`config.mk`:
```
export PLATFORM = asap7
export DESIGN_NAME = pl_muldiv_unit_flat
export DESIGN_NICKNAME = d
export VERILOG_FILES = /design/src/rtl/pl_muldiv_unit_if.sv /design/src/rtl/pl_muldiv_unit.sv /design/src/flat_wrapper.sv
export SDC_FILE = /design/constraint.sdc
export NUM_CORES = 1
export LEC_CHECK = 0
export BUFFER_PORTS_ARGS = -buffer_cell BUFx2_ASAP7_75t_R
export CAP_MARGIN = 20
export CORE_MARGIN = 1.2
export CORE_UTILIZATION = 39
export CORNER = BC
export CTS_CLUSTER_DIAMETER = 30
export DETAILED_ROUTE_END_ITERATION = 12
export GPL_TIMING_DRIVEN = 0
export SYNTH_ARGS = -nofsm -noshare
export SYNTH_HDL_FRONTEND = slang
export SYNTH_SLANG_ARGS = --single-unit
```
`constraint.sdc`:
```
# times in ps, capacitances in fF
create_clock -name clk -period 570 [get_ports clk]
set_input_delay 57 -clock clk [delete_from_list [all_inputs] [get_ports clk]]
set_output_delay 57 -clock clk [all_outputs]
set_load 1 [all_outputs]
```
`src/rtl/pl_muldiv_unit_if.sv`:
```
//==============================================================================
// Module      : pl_muldiv_unit_if
// Description : EX-stage <-> multiply/divide unit connection: issue, HI/LO
//               move-to/move-from strobes, and HI/LO/status returns.
// Revision    : 1.0 - initial release
//==============================================================================
`default_nettype none

interface pl_muldiv_unit_if #(
  parameter int WIDTH = 32
);
  logic             start;
  logic [1:0]       op;
  logic [WIDTH-1:0] rs_val;
  logic [WIDTH-1:0] rt_val;
  logic             hilo_rd;
  logic             hi_we;
  logic             lo_we;
  logic [WIDTH-1:0] wr_data;
  logic [WIDTH-1:0] hi;
  logic [WIDTH-1:0] lo;
  logic             busy;
  logic             stall;
  logic             done;
  logic             div_by_zero;

  // pipeline side: issues operations and MT writes, observes HI/LO and status
  modport master (
    output start, op, rs_val, rt_val, hilo_rd, hi_we, lo_we, wr_data,
    input  hi, lo, busy, stall, done, div_by_zero
  );

  // unit side
  modport slave (
    input  start, op, rs_val, rt_val, hilo_rd, hi_we, lo_we, wr_data,
    output hi, lo, busy, stall, done, div_by_zero
  );
endinterface

`default_nettype wire

```
`src/rtl/pl_muldiv_unit.sv`:
```
//==============================================================================
// Module      : pl_muldiv_unit
// Description : Iterative MULT/MULTU/DIV/DIVU unit with architectural HI/LO.
//               One bit per cycle on magnitudes, sign fix-up at the end.
//               Start to result is WIDTH+3 cycles; divide-by-zero finishes
//               after two cycles with HI/LO untouched.
// Revision    : 1.0 - initial release
//==============================================================================
`default_nettype none

module pl_muldiv_unit #(
  parameter int WIDTH = 32
) (
  input wire              clk,
  input wire              rst_n,
  pl_muldiv_unit_if.slave bus
);

  localparam int             CW         = (WIDTH > 1) ? $clog2(WIDTH) : 1;
  localparam logic [CW-1:0]  LAST_COUNT = CW'(WIDTH - 1);

  localparam logic [1:0] IDLE = 2'd0;
  localparam logic [1:0] PREP = 2'd1;
  localparam logic [1:0] RUN  = 2'd2;
  localparam logic [1:0] FIX  = 2'd3;

  logic [1:0]         state;
  logic [1:0]         state_nxt;
  logic               is_div;
  logic               is_signed;
  logic [WIDTH-1:0]   opa;       // rs as issued
  logic [WIDTH-1:0]   opb;       // rt as issued; multiplicand/divisor magnitude after PREP
  logic [2*WIDTH-1:0] acc;       // mul: {partial product, multiplier}; div: {remainder, dividend/quotient}
  logic               neg_q;     // negate product / quotient
  logic               neg_r;     // negate remainder
  logic [CW-1:0]      count;

  logic               div_zero;
  logic [WIDTH-1:0]   mag_a;
  logic [WIDTH-1:0]   mag_b;
  logic [WIDTH:0]     mul_sum;
  logic [WIDTH:0]     div_shift;
  logic [WIDTH+1:0]   div_diff;
  logic               div_ok;
  logic [WIDTH-1:0]   div_rem;
  logic [2*WIDTH-1:0] prod_fix;
  logic [WIDTH-1:0]   quo_fix;
  logic [WIDTH-1:0]   rem_fix;

  assign div_zero  = is_div && (opb == '0);
  // 0x80..0 negates to itself, which is the correct unsigned magnitude
  assign mag_a     = (is_signed && opa[WIDTH-1]) ? -opa : opa;
  assign mag_b     = (is_signed && opb[WIDTH-1]) ? -opb : opb;

  // shift-add: add multiplicand into the upper half when the next multiplier bit is set
  assign mul_sum   = {1'b0, acc[2*WIDTH-1:WIDTH]} + (acc[0] ? {1'b0, opb} : '0);

  // restoring division: bring in the next dividend bit and trial-subtract the divisor
  assign div_shift = {acc[2*WIDTH-1:WIDTH], acc[WIDTH-1]};
  assign div_diff  = {1'b0, div_shift} - {2'b00, opb};
  assign div_ok    = ~div_diff[WIDTH+1];
  assign div_rem   = div_ok ? div_diff[WIDTH-1:0] : div_shift[WIDTH-1:0];

  assign prod_fix  = neg_q ? -acc : acc;
  assign quo_fix   = neg_q ? -acc[WIDTH-1:0] : acc[WIDTH-1:0];
  assign rem_fix   = neg_r ? -acc[2*WIDTH-1:WIDTH] : acc[2*WIDTH-1:WIDTH];

  // state register
  always_ff @(posedge clk or negedge rst_n) begin
    if (!rst_n) state <= IDLE;
    else        state <= state_nxt;
  end

  // next-state logic
  always_comb begin
    state_nxt = state;
    case (state)
      IDLE:    if (bus.start) state_nxt = PREP;
      PREP:    state_nxt = div_zero ? IDLE : RUN;
      RUN:     if (count == LAST_COUNT) state_nxt = FIX;
      default: state_nxt = IDLE;
    endcase
  end

  // status outputs decoded from state
  always_comb begin
    bus.busy  = (state != IDLE);
    bus.stall = (state != IDLE) && (bus.start || bus.hilo_rd);
  end

  // datapath, HI/LO and completion pulses
  always_ff @(posedge clk or negedge rst_n) begin
    if (!rst_n) begin
      bus.hi          <= '0;
      bus.lo          <= '0;
      bus.done        <= 1'b0;
      bus.div_by_zero <= 1'b0;
      is_div          <= 1'b0;
      is_signed       <= 1'b0;
      opa             <= '0;
      opb             <= '0;
      acc             <= '0;
      neg_q           <= 1'b0;
      neg_r           <= 1'b0;
      count           <= '0;
    end else begin
      bus.done        <= 1'b0;
      bus.div_by_zero <= 1'b0;
      case (state)
        IDLE: begin
          // MT writes land here; a start in the same cycle later overwrites them
          if (bus.hi_we) bus.hi <= bus.wr_data;
          if (bus.lo_we) bus.lo <= bus.wr_data;
          if (bus.start) begin
            is_div    <= bus.op[1];
            is_signed <= ~bus.op[0];
            opa       <= bus.rs_val;
            opb       <= bus.rt_val;
          end
        end
        PREP: begin
          neg_q <= is_signed && (opa[WIDTH-1] ^ opb[WIDTH-1]);
          neg_r <= is_signed && opa[WIDTH-1];
          count <= '0;
          if (is_div) begin
            acc <= {{WIDTH{1'b0}}, mag_a};
            opb <= mag_b;
          end else begin
            acc <= {{WIDTH{1'b0}}, mag_b};
            opb <= mag_a;
          end
          if (div_zero) begin
            bus.done        <= 1'b1;
            bus.div_by_zero <= 1'b1;
          end
        end
        RUN: begin
          count <= count + CW'(1);
          acc   <= is_div ? {div_rem, acc[WIDTH-2:0], div_ok}
                          : {mul_sum, acc[WIDTH-1:1]};
        end
        default: begin
          bus.done <= 1'b1;
          if (is_div) begin
            bus.hi <= rem_fix;
            bus.lo <= quo_fix;
          end else begin
            bus.hi <= prod_fix[2*WIDTH-1:WIDTH];
            bus.lo <= prod_fix[WIDTH-1:0];
          end
        end
      endcase
    end
  end

endmodule

`default_nettype wire
```
`src/flat_wrapper.sv`:
```
// flat-port wrapper written by rule: the top's interface ports become plain ports
module pl_muldiv_unit_flat 
#(
  parameter int WIDTH = 32
)
  (clk, rst_n, bus_start, bus_op, bus_rs_val, bus_rt_val, bus_hilo_rd, bus_hi_we, bus_lo_we, bus_wr_data, bus_hi, bus_lo, bus_busy, bus_stall, bus_done, bus_div_by_zero);
  pl_muldiv_unit_if #(.WIDTH(WIDTH)) bus_i ();
  input wire clk;
  input wire rst_n;
  input wire logic [$bits(bus_i.start)-1:0] bus_start;
  input wire logic [$bits(bus_i.op)-1:0] bus_op;
  input wire logic [$bits(bus_i.rs_val)-1:0] bus_rs_val;
  input wire logic [$bits(bus_i.rt_val)-1:0] bus_rt_val;
  input wire logic [$bits(bus_i.hilo_rd)-1:0] bus_hilo_rd;
  input wire logic [$bits(bus_i.hi_we)-1:0] bus_hi_we;
  input wire logic [$bits(bus_i.lo_we)-1:0] bus_lo_we;
  input wire logic [$bits(bus_i.wr_data)-1:0] bus_wr_data;
  output wire logic [$bits(bus_i.hi)-1:0] bus_hi;
  output wire logic [$bits(bus_i.lo)-1:0] bus_lo;
  output wire logic [$bits(bus_i.busy)-1:0] bus_busy;
  output wire logic [$bits(bus_i.stall)-1:0] bus_stall;
  output wire logic [$bits(bus_i.done)-1:0] bus_done;
  output wire logic [$bits(bus_i.div_by_zero)-1:0] bus_div_by_zero;
  assign bus_i.start = bus_start;
  assign bus_i.op = bus_op;
  assign bus_i.rs_val = bus_rs_val;
  assign bus_i.rt_val = bus_rt_val;
  assign bus_i.hilo_rd = bus_hilo_rd;
  assign bus_i.hi_we = bus_hi_we;
  assign bus_i.lo_we = bus_lo_we;
  assign bus_i.wr_data = bus_wr_data;
  assign bus_hi = bus_i.hi;
  assign bus_lo = bus_i.lo;
  assign bus_busy = bus_i.busy;
  assign bus_stall = bus_i.stall;
  assign bus_done = bus_i.done;
  assign bus_div_by_zero = bus_i.div_by_zero;
  pl_muldiv_unit #(.WIDTH(WIDTH)) u_core (.clk(clk), .rst_n(rst_n), .bus(bus_i));
endmodule
```
* Yosys cells after proc, flatten, opt, wreduce, memory -nomap -nowiden
Index checks and enable logic that the tools add are counted.
** Word-level totals
- Register bits after elaboration :: 205
- Input port bits :: 104
- Output and inout bits :: 68
- Word-level logic and storage cells :: 77
** Operators by class
- Add/sub/neg operators :: 8
- Equal/unequal tests :: 7
- Muxes and demuxes :: 27
- Bitwise logic cells :: 4
- Reductions and logical operators :: 18
** Operator list (count)
- 32-bit two-way mux :: 13
- 32-bit one-hot mux with 2 select lines :: 3
- 64-bit two-way mux :: 2
- 32-bit negator :: 4
- 64-bit one-hot mux with 2 select lines :: 1
- 64-bit negator :: 1
- 33-bit by 32-bit subtractor with 34-bit output :: 1
- 32-bit by 33-bit adder with 33-bit output :: 1
- 32-bit logical NOT :: 1
- 5-bit one-hot mux with 2 select lines :: 1
- 2-bit AND reduction :: 5
- 2-bit two-way mux :: 3
- 2-bit != test (second input constant) :: 3
- 2-bit one-hot mux with 3 select lines :: 1
- 2-bit nonzero test :: 3
- 5-bit by 1-bit adder with 5-bit output (second input constant) :: 1
- 5-bit == test (second input constant) :: 1
- 1-bit logical AND :: 5
- 2-bit OR reduction :: 2
- 1-bit inverter :: 3
- 2-bit by 1-bit == test with 1-bit output (second input constant) :: 1
- 2-bit == test (second input constant) :: 1
- 2-bit logical NOT :: 1
- 1-bit two-way mux :: 2
- other kinds (4) :: 4

* Logic depth before layout (Yosys ltp)
Gate-level depths: netlist (run 1).
- Depth after elaboration :: 4
- Gate-level depth with buffers :: 18
- Gate-level depth less buffers :: 13

* Worst setup path before layout (run 1)
Ideal clock, no wire load.
- Path type :: flip-flop to flip-flop
- Start point :: register u_core.acc[0]
- End point :: register u_core.acc[61]
- Arrival time :: 459.7 ps
- Required time :: 555.3 ps
- Path slack :: 95.6 ps
- Stages on the path, launching flop included :: 19
- Path buffers :: 5
- Period minus slack after synthesis :: 474.4 ps
- Cells stage by stage :: DFFASRHQNx1 BUFx2 BUFx2 BUFx2 BUFx2 BUFx2 OR3x1 FAx1 INVx1 AO21x1 AO221x1 AO31x2 AOI21x1 AO222x2 AO221x1 AO221x1 XOR2x2 AO32x1 AO21x1
** Between the ends
- Word-level cells in the longest chain between the ends :: 4
** RTL lines
- start, declared :: RTL line pl_muldiv_unit.sv:33 : logic [2*WIDTH-1:0] acc;
- start signal, assigned :: RTL line pl_muldiv_unit.sv:126 : acc <= {{WIDTH{1'b0}}, mag_a};
- start signal, assigned :: RTL line pl_muldiv_unit.sv:129 : acc <= {{WIDTH{1'b0}}, mag_b};
- start signal, assigned :: RTL line pl_muldiv_unit.sv:139 : acc <= is_div ? {div_rem, acc[WIDTH-2:0], div_ok}
- 32-bit two-way mux :: RTL line pl_muldiv_unit.sv:56 : assign mul_sum = {1'b0, acc[2*WIDTH-1:WIDTH]} + (acc[0] ? {1'b0, opb} : '0);
- 32-bit by 33-bit adder with 33-bit output :: RTL line pl_muldiv_unit.sv:56
- 64-bit two-way mux :: RTL line pl_muldiv_unit.sv:139
- 64-bit one-hot mux with 2 select lines :: RTL line pl_muldiv_unit.sv:109 : case (state)
Every way passes these cells.
A chain may end at the register's enable or synchronous reset.

* Worst setup path after layout (run 1)
Ends and elaborated chain as after synthesis.

==> impl_metrics.env, run 1 <==
export IMPL_status="complete, no violations"
export IMPL_cts_root_buf="BUFx8"
export IMPL_fin_skew_ps=6.197
export IMPL_syn_avg_cell_area_um2=0.1249
export IMPL_synth_top_cells_by_count="AO21x1 (287), XNOR2x2 (236), DFFASRHQNx1 (205)"
export IMPL_cts_tree="built"
export IMPL_arrival_ps=616
export IMPL_finalSetupTns_ps=0
export IMPL_grt_pass1_vias=22600
export IMPL_grt_max_degree=71
export IMPL_p_per_area_mw_per_mm2=23620
export IMPL_min_from="bus_op[1]"
export IMPL_yosysWarnings=1
export IMPL_fin_crit_ps=566.0
export IMPL_htree_levels=1
export IMPL_m4_length_um=1359
export IMPL_yosysMostFrequentCell="AO21x1"
export IMPL_reg2reg_to="u_core.acc[61]"
export IMPL_worst_hold_slack_ps=3.156
export IMPL_hold_end="u_core.is_div"
export IMPL_ios=172
export IMPL_cts_path_max_buffers=3
export IMPL_insertion_delay_ps=67
export IMPL_maxSlewHeadroom=0.4570
export IMPL_synthCells=2413
export IMPL_yosysTopAreaCell="DFFASRHQNx1"
export IMPL_die_area_um2=912.2
export IMPL_async_reset_ff_frac=1.000
export IMPL_fmax_mhz=1767
export IMPL_rr_worst_depth=18
export IMPL_highest_layer="M7"
export IMPL_hold_path_depth=2
export IMPL_yosysTopAreaCellShare=0.2578
export IMPL_m2Wirelength_um=3666
export IMPL_rsz0062_at_grt="no"
export IMPL_fp_dieW_um=30.20
export IMPL_p_leak_uw=0.2011
export IMPL_dp_hpwl_um=8356
export IMPL_clock_sinks=205
export IMPL_final_period_utilization=0.9930
export IMPL_ys_ff_latch=205
export IMPL_hold_viol_final=0
export IMPL_synth_sequential_area_ratio=0.2578
export IMPL_rows=102
export IMPL_ys_types=41
export IMPL_start_kind="flip-flop"
export IMPL_ant_nets=0
export IMPL_grt_pass1_wl_um=14660
export IMPL_clk_pin_slew_ps=15
export IMPL_min_path_type="in -> reg"
export IMPL_cp_startpoint="u_core.acc[0]"
export IMPL_via_count=26400
export IMPL_wl_m3_um=5029
export IMPL_rrSetupSlack_ps=4
export IMPL_via_per_inst=8.506
export IMPL_drtIter0Drc=645
export IMPL_port_buffer_count=171
export IMPL_worstSetupPathType="reg -> reg"
export IMPL_postCtsSetupBuffers=0
export IMPL_final_core_util=0.4438
export IMPL_dr_pass1_iters=4
export IMPL_route_detailed_drc=0
export IMPL_required_ps=620
export IMPL_wire_per_inst_um=3.366
export IMPL_wirelength_um=10450
export IMPL_yosys_most_used_dff="DFFASRHQNx1"
export IMPL_fill_cells=4100
export IMPL_drive_above_1_share=0.4308
export IMPL_n_antenna_cell=0
export IMPL_cts_made_buffers=15
export IMPL_drv_slew=0
export IMPL_crit_fanout=10
export IMPL_ctsResizeCount=0
export IMPL_start_util=0.3944
export IMPL_synth_area_leaders="DFFASRHQNx1 (26%), XNOR2x2 (13%), AO21x1 (8.3%)"
export IMPL_irDropWorstVdd_mv=4.974
export IMPL_track_usage=0.1339
export IMPL_drv_cap=0
export IMPL_dieHeight_um=30.20
export IMPL_finalNetCount=2946
export IMPL_regToRegStartpoint="u_core.acc[0]"
export IMPL_overflow=0
export IMPL_worstMarginPinSlew_ps=173.8
export IMPL_critPathCaptureType="flip-flop"
export IMPL_core_area_um2=764.4
export IMPL_setup_violations_final=0
export IMPL_synth_area_um2=301.5
export IMPL_gp_congestion=0.6617
export IMPL_area_growth_pct=12.52
export IMPL_power_total_uw=8011
[per-stage QoR]
| step | std cells | area (µm²) | setup slack (ps) |
|---|---|---|---|
| 6_report | 3104 | 339.2 | 4.013 |
| 5_1_grt | 3104 | 339.2 | 2.053 |
| 4_1_cts | 3105 | 339.3 | 13.20 |
| 3_5_place_dp | 3047 | 331.3 | 16.70 |
| 3_3_place_gp | 3044 | 330.3 | 20.21 |
| 2_1_floorplan | 2617 | 310.4 | 95.55 |
[cells in the final DEF, fill, tap and decap left out, types with 60 or more instances in the layout]
cell type | synthesis | final
XNOR2x2 | 236 | 236
INVx1 | 190 | 190
AOI21x1 | 94 | 94
NAND2x1 | 130 | 130
OA211x2 | 126 | 126
NOR2x1 | 119 | 119
AND2x2 | 153 | 153
BUFx2 | 200 | 404
OR2x2 | 60 | 60
DFFASRHQNx1 | 205 | 205
AND3x1 | 104 | 104
AO21x1 | 287 | 287
OA21x2 | 105 | 105
TIEHIx1 | 1 | 205
[layer usage]
metal  track usage  vias to the layer above
M3          0.2743                     2343
M5         0.03133                       14
M4         0.03788                      283
M6               0                        8
M1               -                     9060
M7       0.0007991                        -
M2          0.3080                    14690
[kinds of logic (layout without fill, tap and decap cells)]
kind of cell	after synthesis	count (layout)	share of synthesized area
buffers and inverters	395	626	0.07758
AOI/OAI and AO/OA	794	794	0.2909
other	1	205	0.0001451
DFF	205	205	0.2578
xor gates and xnor gates	266	266	0.1416
adders and majority gates	46	46	0.02051
and+or+nand+nor	706	706	0.2115
[final cells by class]
cell class / count / area [µm²] / share of cell area
multi-input combinational: 1812 / 200.3 / 0.5905
timing repair buffer: 207 / 15.88 / 0.04681
buffer: 204 / 15.00 / 0.04423
sequential: 205 / 77.71 / 0.2291
tie: 205 / 8.967 / 0.02643
clock buffer: 18 / 4.753 / 0.01401
inverter: 190 / 8.311 / 0.02450
clock inverter: 7 / 0.8019 / 0.002364
tap: 256 / 7.465 / 0.02201
[sequential cells by signal, summed over array words and instances (netlist names), 2 cells and up]
name,cells
u_core.bus.lo,32
u_core.state,2
u_core.count,5
u_core.opa,32
u_core.acc,64
u_core.opb,32
u_core.bus.hi,32
[where the power goes]
group | internal [µW] | leakage (µW) | switching [µW]
registers | 967 | 0.0242 | 284
logic | 3180 | 0.172 | 3120
clock network | 239 | 0.00512 | 225
[repair_timing]
item / in CTS / in global routing
hold buffers: 33 / 0
endpoints found under the setup margin: 0 / 1
endpoints found under the hold margin: 39 / 0
[worst max-delay path: stages (launching register included)]
cell,delay [ps]
DFFASRHQNx1,57
BUFx2,34
BUFx2,35
BUFx2,36
BUFx2,36
BUFx2,39
OR2x2,28
FAx1,26
INVx1,19
AO21x1,18
AO221x1,28
AO31x2,19
AOI21x1,17
AO222x2,28
AO221x1,27
AO221x1,27
XOR2x2,25
AO32x1,18
AO21x1,13
[worst max path at each step]
stage                     end  slack (ps)  cells after the start
3_5_place_dp   u_core.acc[61]          17                     18
2_1_floorplan  u_core.acc[61]          96                     18
3_3_place_gp   u_core.acc[61]          20                     18
6_report       u_core.acc[61]           4                     18
5_1_grt        u_core.acc[61]           2                     18
4_1_cts        u_core.acc[61]          13                     18
Note: power is estimated with default switching activity, not from simulation.
==> inputs of run 2 (changes only) <==
Settings changed: CORE_MARGIN 1.2 to unset.
==> impl_metrics.env, run 2 (same netlist as run 1, synthesis figures left out) <==
export IMPL_critPathBufInv=6
export IMPL_switching_share=0.4537
export IMPL_grt_pass1_vias=22760
export IMPL_fmax_mhz=1790
export IMPL_rrSetupSlack_ps=11
export IMPL_port_buffer_count=171
export IMPL_irDropWorstVdd_mv=4.878
export IMPL_clock_sinks=205
export IMPL_worst_path_most_repeated_cell="BUFx2"
export IMPL_worst_hold_slack_ps=2.281
export IMPL_slowest_delay_ps=56
export IMPL_fin_crit_ps=558.6
export IMPL_postCtsSetupBuffers=0
export IMPL_cp_top_family="buffers and inverters"
export IMPL_htree_levels=1
export IMPL_gp_congestion=0.6677
export IMPL_critPathCaptureType="flip-flop"
export IMPL_drv_slew=0
export IMPL_n_antenna_cell=0
export IMPL_wire_per_inst_um=3.369
export IMPL_core_area_um2=764.4
export IMPL_ios=172
export IMPL_intPower_uw=4396
export IMPL_insertion_delay_ps=69
export IMPL_hold_viol_final=0
export IMPL_fin_skew_ps=8.046
export IMPL_finalNetCount=2948
export IMPL_clkPwrFrac=0.060
export IMPL_final_period_utilization=0.9801
export IMPL_drive_above_1_share=0.4312
export IMPL_dieHeight_um=29.80
export IMPL_largest_reg_flops=64
export IMPL_cts_made_buffers=15
export IMPL_dr_pass1_iters=4
export IMPL_top_register="u_core.acc"
export IMPL_crit_fanout=10
export IMPL_arrival_ps=612
export IMPL_drtIter0Drc=755
export IMPL_pwr_share_seq=0.155
export IMPL_critPathSlowestCell="DFFASRHQNx1"
export IMPL_route_detailed_drc=0
export IMPL_overflow=0
export IMPL_m2Wirelength_um=3718
export IMPL_status="complete, no violations"
export IMPL_track_usage=0.1364
export IMPL_m4_length_um=1277
export IMPL_start_kind="flip-flop"
export IMPL_drv_cap=0
export IMPL_worstMarginPinSlew_ps=162.4
export IMPL_grt_pass1_wl_um=14720
export IMPL_fp_dieW_um=29.80
export IMPL_cts_root_buf="BUFx8"
export IMPL_wirelength_um=10470
export IMPL_ant_nets=0
export IMPL_via_count=26490
export IMPL_required_ps=623
export IMPL_dp_hpwl_um=8365
export IMPL_setup_violations_final=0
export IMPL_cp_cell_sequence="BUFx2, BUFx2, BUFx2, BUFx2, BUFx2, OR2x2, FAx1, INVx1, AO21x1, AO221x1, AO31x2, AOI21x1, AO222x2, AO221x1, AO221x1, XOR2x2, AO32x1, AO21x1"
export IMPL_rows=102
export IMPL_cts_tree="built"
export IMPL_min_path_type="in -> async"
export IMPL_cts_path_max_buffers=3
export IMPL_via_per_inst=8.528
export IMPL_finalSetupTns_ps=0
export IMPL_power_switching_uw=3651
export IMPL_die_area_um2=888.2
export IMPL_clk_pin_slew_ps=12
export IMPL_layout_common_cells="BUFx2 (404), AO21x1 (287), XNOR2x2 (236), DFFASRHQNx1 (205), TIEHIx1 (205)"
export IMPL_rsz0062_at_grt="no"
export IMPL_area_growth_pct=12.67
export IMPL_combPwrFrac=0.784
export IMPL_worstSetupPathType="reg -> reg"
export IMPL_start_util=0.3944
export IMPL_wl_m3_um=5022
export IMPL_final_common_cell="BUFx2"
export IMPL_ctsResizeCount=0
export IMPL_grt_max_degree=54
export IMPL_p_leak_uw=0.2016
export IMPL_maxSlewHeadroom=0.4925
export IMPL_p_per_area_mw_per_mm2=23690
-- run 2: cell types whose count changed in the layout (fill, tap and decap cells not counted), sizes merged --
cell	previous run	this run
BUF	429	430
INV	196	197
-- run 2: power groups by stage --
stage	combinational [µW]	clock (µW)	sequential (µW)
CTS	6220	485	1250
floorplan	5260	0	1210
global placement	6160	0	1260
detailed placement	6200	0	1260
finish	6310	485	1250
global route	6450	502	1270
-- run 2: worst paths after layout --
path,cells after the start,end,start
min in group clk,2,u_core.opb[0],bus_rt_val[0]
worst max register to register,18,u_core.acc[61],u_core.acc[0]
max in group asynchronous,4,u_core.acc[45],rst_n
worst max-delay path,18,u_core.acc[61],u_core.acc[0]
worst min register to register,1,u_core.bus.lo[10],u_core.bus.lo[10]
worst min-delay path,2,u_core.bus.lo[3],rst_n
-- run 2: metal layers --
layer / global-route usage / vias up
M4: 0.03726 / 284
M6: 0 / 0
M5: 0.03683 / 2
M7: 0 / -
M3: 0.2778 / 2277
M1: - / 9065
M2: 0.3138 / 14860
-- run 2: final cells by class --
class	count	area [µm²]
plain buffers	204	15.00
clock buffers	17	4.841
clock inverters	8	1.006
fillers	4011	424.8
inverters	190	8.311
multi-input cells	1812	200.3
flip-flops and latches	205	77.71
well taps	256	7.465
tie cells	205	8.967
repair buffers	209	16.02
-- run 2: repair_timing --
| item | in CTS | in global routing |
|---|---|---|
| hold buffers | 35 | 0 |
| hold endpoints to repair | 48 | 0 |
| setup endpoints to repair | 0 | 1 |
-- run 2: per-stage QoR --
stage                     setup slack (ps)  instance area, µm²  std cells  total power, µW    util
after detailed placement             19.67               331.3       3047             7460  0.4334
after global routing                0.4871               339.6       3106             8222  0.4443
after floorplan                      95.55               310.4       2617             6466       -
final                                11.37               339.6       3106             8047  0.4443
after global placement               19.68               330.3       3044             7423  0.4321
after CTS                            14.95               339.7       3107             7950  0.4444
==> inputs of run 3 (changes only) <==
Settings changed: CORE_UTILIZATION 39 to 45.
==> impl_metrics.env, run 3 (same netlist as run 1, synthesis figures left out) <==
export IMPL_status="complete, no violations"
export IMPL_rows=95
export IMPL_start_kind="flip-flop"
export IMPL_grt_pass1_vias=22320
export IMPL_irDropWorstVdd_mv=4.946
export IMPL_final_common_cell="BUFx2"
export IMPL_dp_cells=3029
export IMPL_grt_pass1_wl_um=14490
export IMPL_start_util=0.4553
export IMPL_largest_reg_flops=64
export IMPL_clk_pin_slew_ps=15
export IMPL_fin_cells=3072
export IMPL_ctsResizeCount=0
export IMPL_rrSetupSlack_ps=21
export IMPL_dieHeight_um=27.88
export IMPL_critPathCaptureType="flip-flop"
export IMPL_fin_crit_ps=548.8
export IMPL_p_leak_uw=0.2003
export IMPL_clock_sinks=205
export IMPL_p_per_area_mw_per_mm2=23730
export IMPL_drive_above_1_share=0.4280
export IMPL_top_register="u_core.acc"
export IMPL_crit_fanout=10
export IMPL_htree_levels=1
export IMPL_wirelength_um=10420
export IMPL_final_period_utilization=0.9628
export IMPL_regToRegStartpoint="u_core.acc[0]"
export IMPL_cts_path_max_buffers=3
export IMPL_timing_critical_path_to="u_core.acc[61]"
export IMPL_grt_max_degree=70
export IMPL_ios=172
export IMPL_rsz0062_at_grt="no"
export IMPL_postCtsSetupBuffers=0
export IMPL_track_usage=0.1558
export IMPL_dp_slack_ps=19.72
export IMPL_area_growth_pct=11.86
export IMPL_n_antenna_cell=0
export IMPL_fp_dieW_um=27.88
export IMPL_via_per_inst=8.626
export IMPL_insertion_delay_ps=67
export IMPL_die_area_um2=777.4
export IMPL_worstSetupPathType="reg -> reg"
export IMPL_core_area_um2=662.1
export IMPL_worstMarginPinSlew_ps=162.0
export IMPL_dp_hpwl_um=8299
export IMPL_cts_made_buffers=15
export IMPL_cts_root_buf="BUFx8"
export IMPL_arrival_ps=598
export IMPL_hold_viol_final=0
export IMPL_fin_skew_ps=7.235
export IMPL_fill_cells=3739
export IMPL_drv_slew=0
export IMPL_dr_pass1_iters=5
export IMPL_drtIter0Drc=786
export IMPL_ant_nets=0
export IMPL_setup_violations_final=0
export IMPL_setup_ws_ps=21.18
export IMPL_min_path_type="in -> async"
export IMPL_route_detailed_drc=0
export IMPL_multi_input_area_um2=200.3
export IMPL_gp_congestion=0.6461
export IMPL_finalNetCount=2932
export IMPL_cp_startpoint="u_core.acc[0]"
export IMPL_port_buffer_count=171
export IMPL_drv_cap=0
export IMPL_maxSlewHeadroom=0.4936
export IMPL_fmax_mhz=1822
export IMPL_reg2reg_to="u_core.acc[61]"
export IMPL_required_ps=620
export IMPL_cts_tree="built"
export IMPL_regArea_um2=77.71
export IMPL_layout_common_cells="BUFx2 (394), AO21x1 (287), XNOR2x2 (236), DFFASRHQNx1 (205), TIEHIx1 (205)"
export IMPL_wire_per_inst_um=3.391
export IMPL_finalSetupTns_ps=0
export IMPL_rr_worst_depth=18
export IMPL_via_count=26500
export IMPL_overflow=0
run 3: how the worst min path moves through the flow:
| stage | start | endpoint | slack, ps | depth (start not counted) |
|---|---|---|---|---|
| 2_1_floorplan | u_core.bus.hi[0] | u_core.bus.hi[0] | 38 | 1 |
| 3_3_place_gp | u_core.bus.lo[7] | u_core.bus.lo[7] | 39 | 1 |
| 3_5_place_dp | u_core.bus.hi[28] | u_core.bus.hi[28] | 39 | 1 |
| 4_1_cts | bus_rs_val[27] | u_core.opa[27] | 0.009 | 2 |
| 5_1_grt | bus_rs_val[6] | u_core.opa[6] | 0.7 | 2 |
| 6_report | rst_n | u_core.bus.hi[12] | 3 | 2 |
run 3: cell type report:
class | count | area share
multi-input combinational | 1812 | 0.5940
sequential | 205 | 0.2304
buffer | 204 | 0.04449
timing repair buffer | 193 | 0.04406
tie | 205 | 0.02659
inverter | 190 | 0.02464
tap | 238 | 0.02058
clock buffer | 21 | 0.01427
clock inverter | 4 | 0.0009080
run 3: stage by stage:
step	area, µm²	power (µW)	utilization	hold WS [ps]
floorplan	310.4	6466	-	38.04
global placement	329.8	7433	0.4981	39.12
detailed placement	330.8	7464	0.4996	39.47
CTS	337.3	7916	0.5094	0.009312
global route	337.2	8181	0.5093	0.7325
finish	337.2	8003	0.5093	2.766
run 3: metal layers:
layer | global-route usage | vias to the layer above | routed length (µm)
M4 | 0.04332 | 270 | 1323
M2 | 0.3540 | 14890 | 3599
M6 | 0 | 0 | 2
M1 | - | 9033 | -
M7 | 0 | - | 0
M3 | 0.3279 | 2300 | 5146
M5 | 0.03196 | 4 | 345
run 3: what timing repair did:
item / CTS / global route
hold buffers: 19 / 0
setup endpoints to repair: 0 / 1
hold endpoints to repair: 40 / 0
run 3: power breakdown:
| part | total (µW) | switching, µW | internal, µW | leakage, µW |
|---|---|---|---|---|
| Clock | 445 | 213 | 232 | 0.00484 |
| Sequential | 1250 | 281 | 967 | 0.0242 |
| Combinational | 6310 | 3130 | 3180 | 0.171 |
| Total | 8000 | 3630 | 4380 | 0.200 |
run 3: critical path: stages, from the launching register on:
cell and delay (ps):
DFFASRHQNx1 54, BUFx2 32, BUFx2 36, BUFx2 34, BUFx2 34, BUFx2 37
OR2x2 27, FAx1 24, INVx1 19, AO21x1 18, AO221x1 28, AO31x2 19
AOI21x1 16, AO222x2 27, AO221x1 26, AO221x1 27, XOR2x2 26, AO32x1 18
AO21x1 14
